`src/rtl/coeff_loader.sv`:
```
// Writer side of the 11-entry coefficient mux: loads a stream of words over a
// valid/ready handshake into registered coefficient outputs coeff0..coeff10.
module coeff_loader #(
    parameter int WIDTH     = 32,
    parameter int NUM_COEFF = 11
) (
    input  logic             clk,
    input  logic             GlobalReset,
    input  logic             load_start,
    input  logic [WIDTH-1:0] data_in,
    input  logic             data_valid,
    output logic             data_ready,
    output logic             load_busy,
    output logic             load_done,
    output logic             coeffs_valid,
    output logic [3:0]       load_count,
    output logic [WIDTH-1:0] coeff0,
    output logic [WIDTH-1:0] coeff1,
    output logic [WIDTH-1:0] coeff2,
    output logic [WIDTH-1:0] coeff3,
    output logic [WIDTH-1:0] coeff4,
    output logic [WIDTH-1:0] coeff5,
    output logic [WIDTH-1:0] coeff6,
    output logic [WIDTH-1:0] coeff7,
    output logic [WIDTH-1:0] coeff8,
    output logic [WIDTH-1:0] coeff9,
    output logic [WIDTH-1:0] coeff10
);

    typedef enum logic [1:0] {
        IDLE = 2'd0,
        LOAD = 2'd1,
        DONE = 2'd2
    } state_t;

    localparam logic [3:0] LAST_INDEX = 4'(NUM_COEFF - 1);
    localparam logic [3:0] COUNT_MAX  = 4'(NUM_COEFF);

    state_t           state;
    logic [WIDTH-1:0] coeff_q [NUM_COEFF];

    always_ff @(posedge clk) begin
        if (GlobalReset) begin
            state        <= IDLE;
            load_count   <= '0;
            coeffs_valid <= 1'b0;
            for (int i = 0; i < NUM_COEFF; i++) begin
                coeff_q[i] <= '0;
            end
        end else begin
            case (state)
                IDLE: begin
                    if (load_start) begin
                        state        <= LOAD;
                        load_count   <= '0;
                        coeffs_valid <= 1'b0;
                    end
                end
                LOAD: begin
                    // The index guard keeps a corrupted count from ever writing past entry 10.
                    if (data_valid && (load_count < COUNT_MAX)) begin
                        coeff_q[load_count] <= data_in;
                        load_count          <= load_count + 4'd1;
                        if (load_count == LAST_INDEX) begin
                            state        <= DONE;
                            coeffs_valid <= 1'b1;
                        end
                    end
                end
                DONE: begin
                    state <= IDLE;
                end
                default: begin
                    state <= IDLE;
                end
            endcase
        end
    end

    // Handshake and status flags are pure state decodes, so no input reaches an output combinationally.
    assign data_ready = (state == LOAD);
    assign load_busy  = (state == LOAD);
    assign load_done  = (state == DONE);

    assign coeff0  = coeff_q[0];
    assign coeff1  = coeff_q[1];
    assign coeff2  = coeff_q[2];
    assign coeff3  = coeff_q[3];
    assign coeff4  = coeff_q[4];
    assign coeff5  = coeff_q[5];
    assign coeff6  = coeff_q[6];
    assign coeff7  = coeff_q[7];
    assign coeff8  = coeff_q[8];
    assign coeff9  = coeff_q[9];
    assign coeff10 = coeff_q[10];

endmodule

```
`config.mk`:
```
export PLATFORM = asap7
export DESIGN_NAME = coeff_loader
export DESIGN_NICKNAME = d
export VERILOG_FILES = /design/src/rtl/coeff_loader.sv
export SDC_FILE = /design/constraint.sdc
export NUM_CORES = 1
export LEC_CHECK = 0
export BUFFER_PORTS_ARGS = -buffer_cell BUFx2_ASAP7_75t_R
export CAP_MARGIN = 20
export CELL_PAD_IN_SITES_DETAIL_PLACEMENT = 0
export CELL_PAD_IN_SITES_GLOBAL_PLACEMENT = 1
export CORE_MARGIN = 1
export CORE_UTILIZATION = 30
export CORNER = TC
export CTS_CLUSTER_SIZE = 14
export DETAILED_ROUTE_END_ITERATION = 6
export GPL_TIMING_DRIVEN = 0
export MAX_ROUTING_LAYER = M5
export PLACE_DENSITY = 0.63
export SYNTH_ARGS = -nofsm -noshare
export SYNTH_HDL_FRONTEND = slang
export SYNTH_SLANG_ARGS = --single-unit
```
`constraint.sdc`:
```
# times in ps, capacitances in fF
create_clock -name clk -period 320 [get_ports clk]
set_input_delay 16 -clock clk [delete_from_list [all_inputs] [get_ports clk]]
set_output_delay 16 -clock clk [all_outputs]
set_load 1 [all_outputs]
```
==> results of run 1 <==
per-layer routing:
layer  global-route usage (%)  vias up  share of wire [%]
M1                          -     7080                  -
M2                       25.5    10400                 42
M3                       21.4     1137                 47
M4                       2.70      230                8.0
M5                       1.86        0                2.8
M6                          -        0                  0
M7                          -        -                  0
power groups by stage:
stage	logic (W)	clock network, W	registers (W)
after floorplan	0.000108	0	0.00139
after global placement	0.000167	0	0.00139
after detailed placement	0.000167	0	0.00139
after CTS	0.000183	0.00112	0.00135
after global routing	0.000191	0.00116	0.00135
final	0.000183	0.00111	0.00135
synth_stat cells (all sizes together) (8+ instances only):
| master | instances |
|---|---|
| NOR2 | 227 |
| OA211 | 66 |
| AO21 | 291 |
| AND4 | 57 |
| OA21 | 36 |
| BUF | 187 |
| DFFHQN | 359 |
| AND5 | 11 |
| AO22 | 32 |
| AND3 | 165 |
| AND2 | 8 |
| OAI22 | 32 |
| INV | 362 |
through the flow:
stage	hold slack (ps)	setup WS, ps	TNS (ps)	area, um^2	total power [W]
after floorplan	34.7	54.9	0	226	0.00150
after global placement	54.0	-5.66	-254	262	0.00156
after detailed placement	54.0	-6.14	-308	262	0.00156
after CTS	0.501	0.00547	0	281	0.00266
after global routing	3.10	3.17	0	281	0.00270
final	5.58	3.06	0	281	0.00265
kinds of logic (layout without fill, tap and decap cells):
| logic type | count (synthesis) | in the layout |
|---|---|---|
| simple gates | 487 | 487 |
| buf+inv | 549 | 1103 |
| flops | 359 | 359 |
| compound gates | 465 | 465 |
area by class of cell:
type	count	area (um^2)
inverter	362	15.9
clock buffer	30	9.30
tap	253	7.38
timing repair buffer	525	38.3
fill	3977	467
multi-input combinational	952	91.5
buffer	186	14.4
sequential	359	105
worst max-delay path: cells and delay by family, from the launching register on:
kind | cells | cell delay [ps]
buffers and inverters | 3 | 108
and+or+nand+nor | 3 | 106
DFF | 1 | 50
AOI/OAI and AO/OA | 1 | 28
state kept, by name, indices dropped and copies added (netlist names):
| name | flops |
|---|---|
| coeff_q | 352 |
| coeffs_valid | 1 |
| load_count | 4 |
| state | 2 |
worst max path at each step:
stage	start	end	depth (start not counted)
detailed placement	load_count[0]	coeff_q[8][19]	6
finish	load_count[3]	coeff_q[1][26]	7
global route	load_count[3]	coeff_q[0][27]	7
CTS	load_count[0]	coeff_q[4][18]	6
floorplan	load_count[3]	coeff_q[1][10]	7
global placement	load_count[2]	coeff_q[9][25]	7
timing repair:
item	4_1_cts	5_1_grt
endpoints found under the setup margin	62	98
pin swaps	0	1
hold buffers	131	0
gates cloned	0	0
hold endpoints to repair	342	0
resized for setup	4	3
setup buffers	0	0
==> qor_table.md, run 1 <==
| Group | Quantity | Reported |
|:---|:---|:---|
| place | Input/output buffers | 394 |
| critical path | Cell at the slowest stage of the critical path | AND5x2_ASAP7_75t_R |
| routing | M2 WL | 3310 um |
| synthesis | Register bit count reported by yosys | 359 |
| critical path | Delay of the slowest cell on the worst path | 52 ps |
| synthesis | Dominant register cell in the synthesized netlist | DFFHQNx1_ASAP7_75t_R |
| routing | Antenna Nets Post-Route | 0 |
| power | Clock power share | 42.0% |
| timing | Worst-case clock skew | 16.1 ps |
| routing | M4 routed WL | 635 um |
| place | Placed instance count | 2507 |
| power | Part of the power in combinational logic | 6.9% |
| clocking | Clock transition at the register clock pins on the worst setup and hold paths after CTS | 15 ps |
| timing | Final Setup Violations | 0 |
| synthesis | Synthesized area | 226 um^2 |
| routing | Total length of routed M3 wires | 3750 um |
| global routing | Vias in the first global route | 17.2k |
| critical path | Worst Path Required | 408 ps |
| power | Maximum VDD drop | 5.06 mV |
| layout | Core Util, Final | 37.6% |
| power | Int Pwr | 0.00202 W |
| synthesis | Syn nets | 1896 |
| global routing | GRT Residual Overflow | 0 |
| layout | ANT cells | 0 |
| routing | Wire length per cell | 2.97 um |
| synthesis | Xor/xnor share of the synthesized area | 0% |
| global routing | Overall track demand over capacity in global routing | 13.8% |
| clocking | Latest clock arrival within the worst-skew pair | 105 ps |
| floorplanning | Site row count | 101 |
| min path | Path class of the lowest-slack min-delay path | input port to register |
| floorplanning | Number of I/O pins | 396 |
| critical path | FF-to-FF path depth | 7 |
| floorplanning | Core region area | 748 um^2 |
| floorplanning | Floorplan die width | 29.5 um |
| min path | End point of the worst hold path | coeff_q[5][12] |
| routing | Count of routing violations after the opening detailed-route iteration | 325 |
| power | Pwr dens | 9400 mW/mm^2 |
| timing | Part of the cycle the worst path needs | 99.0% |
| layout | Commonest non-fill, non-tap cell in the layout | BUFx2_ASAP7_75t_R |
| critical path | Max Fanout on Critical Path | 10 |
| critical path | Top cell by count, worst path | BUFx3_ASAP7_75t_R |
| timing | Headroom to the max-slew limit | 73.3% |
| power | Power dissipated by switching net loads | 0.000622 W |
| power | Sw Share | 23.5% |
| clocking | CTS sink cnt | 359 |
| critical path | Destination of the worst register-to-register timing path | coeff_q[1][26] |
| timing | Pins over their slew limit | 0 |
| routing | Residual DRC | 0 |
| synthesis | Distinct cell type count after synthesis | 31 |
| synthesis | Warning count from the yosys run | 1 |
| synthesis | Synthesized-area fraction occupied by adder cells | 0% |
| power | Standby leakage power | 297 nW |
| clocking | Number of CTS-inserted buffers | 29 |
| global routing | Wire length of the first global-routing pass | 11100 um |
| floorplanning | Die height | 29.5 um |
| clocking | Cell chosen for the clock root | BUFx8_ASAP7_75t_R |
| synthesis | Gate count of the mapped netlist | 1860 |
| synthesis | Synthesized-area fraction occupied by and/or/nand/nor cells | 19.6% |
| critical path | Critical Path Start Type | register |
| routing | Via density per instance | 7.06 |
| critical path | Worst Path Class, Setup | register to register |
| layout | Post-route non-filler standard cell count | 2667 |
| flow run | Max Cap Viol | 0 |
| routing | DR vias | 18.8k |
| power | Register share of total power | 51.1% |
| layout | Commonest cells after routing, fill and taps aside | BUFx2_ASAP7_75t_R (680), DFFHQNx1_ASAP7_75t_R (359), INVx1_ASAP7_75t_R (356), AO21x1_ASAP7_75t_R (291), NOR2x1_ASAP7_75t_R (227) |
| timing | Unrepaired setup endpoints after global routing | no |
| floorplanning | Full die area | 868 um^2 |
| layout | Area growth syn-to-layout | 24.4% |
| synthesis | Post-synthesis average cell area | 0.122 um^2 |
| critical path | Critical Path Sink Type | register |
| synthesis | Area share of the largest cell type after synthesis | 46.3% |
| critical path | Cell breakdown of the critical path | BUFx3, AND2x2, AND5x2, BUFx3, NAND2x1, BUFx2, AO21x1 |
| clocking | TritonCTS clock tree | built |
| critical path | Internal reg-to-reg setup slack | 3 ps |
| routing | Number of iterations in the first detailed-routing pass | 3 |
| clocking | Depth of the CTS H-tree | 1 |
| synthesis | Dominant combinational cell family by area after synthesis | compound AO/OA/AOI/OAI gates |
| synthesis | Synthesized-area fraction occupied by ao, oa, aoi and oai cells | 20.7% |
| synthesis | Cells taking the most area after synthesis | DFFHQNx1_ASAP7_75t_R (46%), AO21x1_ASAP7_75t_R (11%), NOR2x1_ASAP7_75t_R (8.8%) |
| clocking | Maximum clock insertion buffer count | 3 |
| min path | Hold Path Stages | 4 |
| run status | Outcome | finished, final reports clean |
| layout | Fin nets | 2451 |
| routing | Final wirelength | 7920 um |
| layout | Fraction of layout cells with a size suffix above 1 | 36.0% |
| critical path | FF-to-FF Start | load_count[3] |
| timing | Hold violation count in the final report | 0 |
| global routing | Maximum number of pins on one net before global-route repair | 15 |
| synthesis | Post-synthesis cell type with the largest combined area | DFFHQNx1_ASAP7_75t_R |
| place | Placer congestion estimate | 0.618 |
| synthesis | Share of synthesized registers carrying an async set or reset | 0% |
| timing | Final Critical Period | 317 ps |
| critical path | Arrival time at the worst endpoint | 405 ps |
| synthesis | Proportion of synthesized chip area in sequential cells | 46.3% |
| min path | Worst Min Path Start | data_in[12] |
| place | HPWL after detailed placement | 5900 um |
| timing | Achievable frequency | 3160 MHz |
| floorplanning | Initial cell density of the core | 30.2% |
| timing | Actual slew at the worst max-slew pin | 85.3 ps |
Note: power is estimated with default switching activity, not from simulation.
==> run 2: changes to the inputs <==
Settings changed: CORE_ASPECT_RATIO set to 0.6.
==> qor_table.md, run 2 (synthesis results as in run 1) <==
| Group | Quantity | Reported | Change |
|:---|:---|:---|:---|
| routing | Via density per instance | 7.26 | +2.8% |
| layout | Area growth syn-to-layout | 23.6% |  |
| timing | Worst-case clock skew | 10.5 ps | -5.59 ps |
| critical path | Worst Path Required | 411 ps | +3 ps |
| layout | Fin nets | 2450 | -0.041% |
| place | Input/output buffers | 394 | unchanged |
| clocking | Maximum clock insertion buffer count | 3 | unchanged |
| min path | End point of the worst hold path | state[0] |  |
| clocking | Number of CTS-inserted buffers | 29 | unchanged |
| global routing | Overall track demand over capacity in global routing | 13.5% | -0.29 points |
| timing | Hold violation count in the final report | 0 | unchanged |
| timing | Pins over their slew limit | 0 | unchanged |
| layout | Fill cell count | 3870 | -2.7% |
| critical path | Max Fanout on Critical Path | 10 | unchanged |
| timing | Final Setup Violations | 0 | unchanged |
| timing | Final worst hold slack | 5.93 ps | +0.349 ps |
| clocking | CTS sink cnt | 359 | unchanged |
| timing | Final Critical Period | 310 ps | -6.92 ps |
| critical path | FF-to-FF path depth | 8 | +1 |
| routing | Final wirelength | 7780 um | -1.8% |
| critical path | FF-to-FF Start | load_count[2] |  |
| timing | Actual slew at the worst max-slew pin | 96.6 ps | +11.3 ps |
| layout | Commonest non-fill, non-tap cell in the layout | BUFx2_ASAP7_75t_R |  |
| power | Tot Pwr | 0.00265 W | +0.19% |
| floorplanning | Floorplan die width | 37.5 um | +27% |
| routing | Count of routing violations after the opening detailed-route iteration | 340 | +4.6% |
| power | Maximum VDD drop | 4.27 mV | -16% |
| timing | Part of the cycle the worst path needs | 96.9% | -2.2 points |
| layout | Cell area after layout | 280 um^2 | -0.63% |
| critical path | Critical Path Start Type | register |  |
| layout | Commonest cells after routing, fill and taps aside | BUFx2_ASAP7_75t_R (672), DFFHQNx1_ASAP7_75t_R (359), INVx1_ASAP7_75t_R (356), AO21x1_ASAP7_75t_R (291), NOR2x1_ASAP7_75t_R (227) |  |
| layout | Fraction of layout cells with a size suffix above 1 | 35.9% | -0.11 points |
| critical path | Destination of the worst register-to-register timing path | coeff_q[10][14] |  |
| min path | Hold Path Stages | 5 | +1 |
| clocking | Cell chosen for the clock root | BUFx8_ASAP7_75t_R |  |
| clocking | Depth of the CTS H-tree | 1 | unchanged |
| layout | Flip-flop count of the largest register, all copies and words added | 352 | unchanged |
| floorplanning | Site row count | 78 | -23% |
| place | Placer congestion estimate | 0.624 | +0.87% |
| place | Worst setup slack after placement | 1.52 ps | +7.67 ps |
| global routing | Vias in the first global route | 17.3k | +0.87% |
| min path | Path class of the lowest-slack min-delay path | input port to register |  |
| routing | Antenna Nets Post-Route | 0 | unchanged |
| place | HPWL after detailed placement | 5910 um | +0.29% |
| floorplanning | Initial cell density of the core | 30.3% | +0.083 points |
| timing | Worst Slack Setup Final | 9.98 ps | +6.92 ps |
| timing | Headroom to the max-slew limit | 69.8% | -3.5 points |
| floorplanning | Number of I/O pins | 396 | unchanged |
| routing | Wire length per cell | 2.98 um | +0.42% |
| clocking | TritonCTS clock tree | built |  |
| critical path | Worst Path Class, Setup | register to register |  |
| clocking | Latest clock arrival within the worst-skew pair | 99 ps | -6 ps |
| timing | Unrepaired setup endpoints after global routing | yes |  |
| layout | Register containing the most flip-flops in the final layout | coeff_q |  |
| layout | Largest registers in the final layout | coeff_q (352), load_count (4), state (2) |  |
| critical path | Arrival time at the worst endpoint | 401 ps | -4 ps |
| routing | Residual DRC | 0 | unchanged |
| place | Total placed instance area | 261 um^2 | -0.63% |
| layout | Footprint of the multi-input gates | 91.3 um^2 | -0.21% |
| global routing | Maximum number of pins on one net before global-route repair | 15 | unchanged |
| timing | Achievable frequency | 3230 MHz | +2.2% |
| floorplanning | Core region area | 746 um^2 | -0.27% |
| routing | DR vias | 18.9k | +0.58% |
| global routing | GRT Residual Overflow | 0 | unchanged |
| critical path | Critical Path Sink Type | register |  |
| critical path | Internal reg-to-reg setup slack | 10 ps | +7 ps |
| global routing | Wire length of the first global-routing pass | 10900 um | -1.7% |
| routing | Number of iterations in the first detailed-routing pass | 4 | +1 |
| floorplanning | Full die area | 871 um^2 | +0.42% |
| layout | Area of all sequential standard cells | 105 um^2 | unchanged |
| clocking | Clock transition at the register clock pins on the worst setup and hold paths after CTS | 15 ps | about the same |
| run status | Outcome | finished, final reports clean |  |
| power | Standby leakage power | 297 nW | about the same |
| layout | ANT cells | 0 | unchanged |
| min path | Worst Min Path Start | data_valid |  |
| flow run | Max Cap Viol | 0 | unchanged |
| power | Pwr dens | 9480 mW/mm^2 | +0.82% |
| floorplanning | Die height | 23.3 um | -21% |
## run 2: changes by cell type in the layout (fill, tap and decap cells not counted)
cell,previous run,this run
BUFx2_ASAP7_75t_R,680,672
BUFx3_ASAP7_75t_R,22,28
AND3x1_ASAP7_75t_R,164,165
AND3x2_ASAP7_75t_R,1,0
AND5x1_ASAP7_75t_R,9,10
AND5x2_ASAP7_75t_R,2,1
BUFx6f_ASAP7_75t_R,5,6
## run 2: power breakdown
part / internal [W] / total, W / switching (W)
Combinational: 0.0000590 / 0.000184 / 0.000125
Clock: 0.000618 / 0.00111 / 0.000495
Sequential: 0.00135 / 0.00135 / 0.00000524
## run 2: worst max path at each step
stage,endpoint,cells past startpoint,start,slack [ps]
2_1_floorplan,coeff_q[1][10],7,load_count[3],55
3_3_place_gp,coeff_q[9][18],7,load_count[2],-0.9
3_5_place_dp,coeff_q[9][17],7,load_count[2],2
4_1_cts,coeff_q[9][15],7,load_count[2],4
5_1_grt,coeff_q[4][17],6,load_count[0],-0.4
6_report,coeff_q[10][14],8,load_count[2],10
## run 2: cell type report
type                    count  area share [%]
inverters                 362            5.70
repair buffers            523            13.6
multi-input cells         952            32.6
plain buffers             187            5.23
clock buffers              30            3.33
flip-flops and latches    359            37.4
well taps                 196            2.04
## run 2: per-layer routing
metal  vias to the layer above  routed length [um]  share of wire [%]  track usage (%)
M1                        7078                   -                  -                -
M2                       10300                3360                 43             25.6
M3                        1222                3500                 45             19.9
M4                         301                 670                8.6             3.10
M5                           0                 255                3.3             1.83
M6                           0                   0                  0                -
M7                           -                   0                  0                -
## run 2: through the flow
step                      utilization [%]  cells  setup TNS (ps)
after floorplan                         -   1860               0
after global placement               34.9   2450           -2.79
after detailed placement             34.9   2450               0
after CTS                            37.4   2608               0
after global routing                 37.5   2609           -1.24
final                                37.5   2609               0
## run 2: what timing repair did
item                       CTS  global route
hold endpoints to repair   345             0
setup buffers                0             1
cloned                       0             0
pin swaps                    0             2
gates resized for setup      4             8
setup endpoints to repair    8            51
hold buffers               128             0
## run 2: worst max-delay path, stage by stage (launching register included)
cell and delay, ps:
DFFHQNx1_ASAP7_75t_R 54, BUFx4f_ASAP7_75t_R 25, OA21x2_ASAP7_75t_R 25, OAI21x1_ASAP7_75t_R 12
BUFx3_ASAP7_75t_R 30, OR5x2_ASAP7_75t_R 75, BUFx6f_ASAP7_75t_R 31, AO21x1_ASAP7_75t_R 24
BUFx2_ASAP7_75t_R 19
==> run 3: changes to the inputs <==
Settings changed: CORE_ASPECT_RATIO 0.6 to 0.9.
==> qor_table.md, run 3 (synthesis results as in run 1) <==
| Group | Quantity | Reported | Change |
|:---|:---|:---|:---|
| layout | Register containing the most flip-flops in the final layout | coeff_q |  |
| layout | Core Util, Final | 37.5% | about the same |
| critical path | Arrival time at the worst endpoint | 392 ps | -8 ps |
| layout | Commonest cells after routing, fill and taps aside | BUFx2_ASAP7_75t_R (672), DFFHQNx1_ASAP7_75t_R (359), INVx1_ASAP7_75t_R (356), AO21x1_ASAP7_75t_R (291), NOR2x1_ASAP7_75t_R (227) |  |
| routing | Antenna Nets Post-Route | 0 | unchanged |
| critical path | Cell at the slowest stage of the critical path | AND3x1_ASAP7_75t_R |  |
| critical path | Cell breakdown of the critical path | BUFx6f, AND2x2, AND3x1, BUFx2, AND4x1, AO21x1 |  |
| layout | Area of all sequential standard cells | 105 um^2 | unchanged |
| power | Power dissipated by switching net loads | 0.000620 W | -0.79% |
| layout | ANT cells | 0 | unchanged |
| run status | Outcome | finished, final reports clean |  |
| power | Register share of total power | 51.2% | about the same |
| clocking | TritonCTS clock tree | built |  |
| critical path | Worst Path Required | 401 ps | -10 ps |
| global routing | Global routing usage on M4 | 3.31% | +0.20 points |
| power | Part of the power in combinational logic | 6.8% | about the same |
| timing | Actual slew at the worst max-slew pin | 86.5 ps | -10.1 ps |
| clocking | Latest clock arrival within the worst-skew pair | 98 ps | about the same |
| critical path | Worst setup startpoint | load_count[0] |  |
| clocking | Number of CTS-inserted buffers | 29 | unchanged |
| floorplanning | Floorplan die width | 30.9 um | -17% |
| layout | Commonest non-fill, non-tap cell in the layout | BUFx2_ASAP7_75t_R |  |
| critical path | Max Fanout on Critical Path | 10 | unchanged |
| critical path | Critical path capture point | coeff_q[8][20] |  |
| floorplanning | Core region area | 749 um^2 | +0.38% |
| global routing | GR peak layer | M2 |  |
| timing | Final Setup Violations | 0 | unchanged |
| power | Clock power share | 42.0% | about the same |
| power | Sw Share | 23.5% | -0.12 points |
| layout | Post-route non-filler standard cell count | 2649 | +1.5% |
| clocking | Depth of the CTS H-tree | 1 | unchanged |
| global routing | Global-route M2 utilization | 24.1% | -1.5 points |
| routing | DR vias | 18.8k | -0.67% |
| global routing | GRT Residual Overflow | 0 | unchanged |
| critical path | FF-to-FF path depth | 6 | -2 |
| timing | Final Critical Period | 312 ps | +1.78 ps |
| routing | Residual DRC | 0 | unchanged |
| timing | Part of the cycle the worst path needs | 97.4% | +0.55 points |
| power | Standby leakage power | 296 nW | about the same |
| layout | Fill cell count | 3908 | +0.98% |
| layout | Flip-flop count of the largest register, all copies and words added | 352 | unchanged |
| place | Placed instance count | 2495 | +1.8% |
| floorplanning | Number of I/O pins | 396 | unchanged |
| timing | Pins over their slew limit | 0 | unchanged |
| critical path | Critical Path Start Type | register |  |
| timing | Total negative slack | 0 ps | unchanged |
| clocking | Number of buffers inserted to repair setup after CTS | 0 | unchanged |
| power | Int Pwr | 0.00202 W | -0.12% |
| timing | Unrepaired setup endpoints after global routing | no |  |
| timing | Achievable frequency | 3210 MHz | -0.57% |
| critical path | Critical Path Sink Type | register |  |
| layout | Fraction of layout cells with a size suffix above 1 | 35.8% | -0.092 points |
| floorplanning | Initial cell density of the core | 30.2% | -0.11 points |
| routing | Count of routing violations after the opening detailed-route iteration | 373 | +9.7% |
| layout | Footprint of the multi-input gates | 91.5 um^2 | +0.19% |
| global routing | Vias in the first global route | 17.4k | +0.59% |
| global routing | Overall track demand over capacity in global routing | 13.5% | -0.015 points |
| timing | Headroom to the max-slew limit | 73.0% | +3.2 points |
| power | Maximum VDD drop | 4.68 mV | +9.7% |
| routing | Via density per instance | 7.10 | -2.2% |
| clocking | Maximum clock insertion buffer count | 3 | unchanged |
| place | HPWL after detailed placement | 5870 um | -0.74% |
| global routing | M3 GRT Util | 21.0% | +1.1 points |
| place | Placer congestion estimate | 0.622 | -0.26% |
| layout | Fin nets | 2445 | -0.20% |
| min path | Path class of the lowest-slack min-delay path | input port to register |  |
| timing | Worst-case clock skew | 9.18 ps | -1.34 ps |
| global routing | Wire length of the first global-routing pass | 10900 um | +0.43% |
| critical path | Destination of the worst register-to-register timing path | coeff_q[8][20] |  |
| routing | Final wirelength | 7810 um | +0.33% |
| routing | Wire length per cell | 2.95 um | -1.2% |
| floorplanning | Die height | 28.1 um | +21% |
| flow run | Max Cap Viol | 0 | unchanged |
| critical path | Internal reg-to-reg setup slack | 8 ps | -2 ps |
| floorplanning | Full die area | 868 um^2 | -0.40% |
| floorplanning | Site row count | 96 | +23% |
| place | Input/output buffers | 394 | unchanged |
| critical path | Delay of the slowest cell on the worst path | 64 ps | -10 ps |
| routing | Number of iterations in the first detailed-routing pass | 5 | +1 |
| power | Pwr dens | 9420 mW/mm^2 | -0.63% |
| layout | Area growth syn-to-layout | 24.1% |  |
| timing | Hold violation count in the final report | 0 | unchanged |
| clocking | Cell chosen for the clock root | BUFx8_ASAP7_75t_R |  |
| global routing | Maximum number of pins on one net before global-route repair | 15 | unchanged |
| clocking | Clock transition at the register clock pins on the worst setup and hold paths after CTS | 14 ps | about the same |
| critical path | Worst Path Class, Setup | register to register |  |
| layout | Largest registers in the final layout | coeff_q (352), load_count (4), state (2) |  |
| clocking | CTS sink cnt | 359 | unchanged |
| critical path | FF-to-FF Start | load_count[0] |  |
[run 3: changes by cell type in the layout (fill, tap and decap cells not counted)]
| cell | change |
|---|---|
| AND5x1_ASAP7_75t_R | -1 |
| AND5x2_ASAP7_75t_R | +1 |
| BUFx3_ASAP7_75t_R | -4 |
| BUFx6f_ASAP7_75t_R | -1 |
[run 3: how the worst min path moves through the flow]
stage | from | to | slack, ps | depth (start not counted)
3_3_place_gp | data_in[3] | coeff_q[10][3] | 54 | 3
4_1_cts | data_in[30] | coeff_q[10][30] | 0.2 | 6
3_5_place_dp | data_in[3] | coeff_q[10][3] | 54 | 3
2_1_floorplan | data_in[10] | coeff_q[10][10] | 35 | 2
5_1_grt | data_in[12] | coeff_q[5][12] | 0.2 | 4
6_report | data_in[12] | coeff_q[5][12] | 4 | 4
[run 3: power by group through the flow]
stage / clock network, W / registers, W / logic, W
after floorplan: 0 / 0.00139 / 0.000108
after global placement: 0 / 0.00139 / 0.000164
after detailed placement: 0 / 0.00139 / 0.000165
after CTS: 0.00112 / 0.00135 / 0.000180
after global routing: 0.00116 / 0.00135 / 0.000187
final: 0.00111 / 0.00135 / 0.000179
[run 3: layout make-up]
| cell class | count | share of cell area [%] |
|---|---|---|
| Sequential cell | 359 | 37.3 |
| Clock buffer | 30 | 3.31 |
| Tap cell | 241 | 2.50 |
| Multi-Input combinational cell | 952 | 32.6 |
| Timing Repair Buffer | 519 | 13.5 |
| Buffer | 186 | 5.15 |
| Inverter | 362 | 5.68 |
[run 3: stage by stage]
stage / hold WS (ps) / instance area, um^2 / power (W) / setup WS [ps]
2_1_floorplan: 34.7 / 226 / 0.00150 / 54.9
3_3_place_gp: 54.1 / 262 / 0.00156 / 4.63
3_5_place_dp: 54.0 / 262 / 0.00156 / 5.55
4_1_cts: 0.202 / 280 / 0.00265 / 2.39
5_1_grt: 0.236 / 281 / 0.00270 / 0.652
6_report: 3.86 / 281 / 0.00264 / 8.20
[run 3: repair_timing]
item                                    4_1_cts  5_1_grt
endpoints found under the hold margin       329        0
hold buffers                                125        0
resized for setup                             2        6
endpoints found under the setup margin        1       49
[run 3: metal layers]
metal | wire [um] | up-vias
M1 | - | 7068
M2 | 3230 | 10300
M3 | 3660 | 1183
M4 | 676 | 267
M5 | 241 | 0
M6 | 0 | 0
M7 | 0 | -
[run 3: critical path: cells and delay by family (launching register included)]
family / cells / cell delay (ps)
AOI/OAI and AO/OA: 1 / 17
and+or+nand+nor: 3 / 138
buffers and inverters: 2 / 76
DFF: 1 / 62
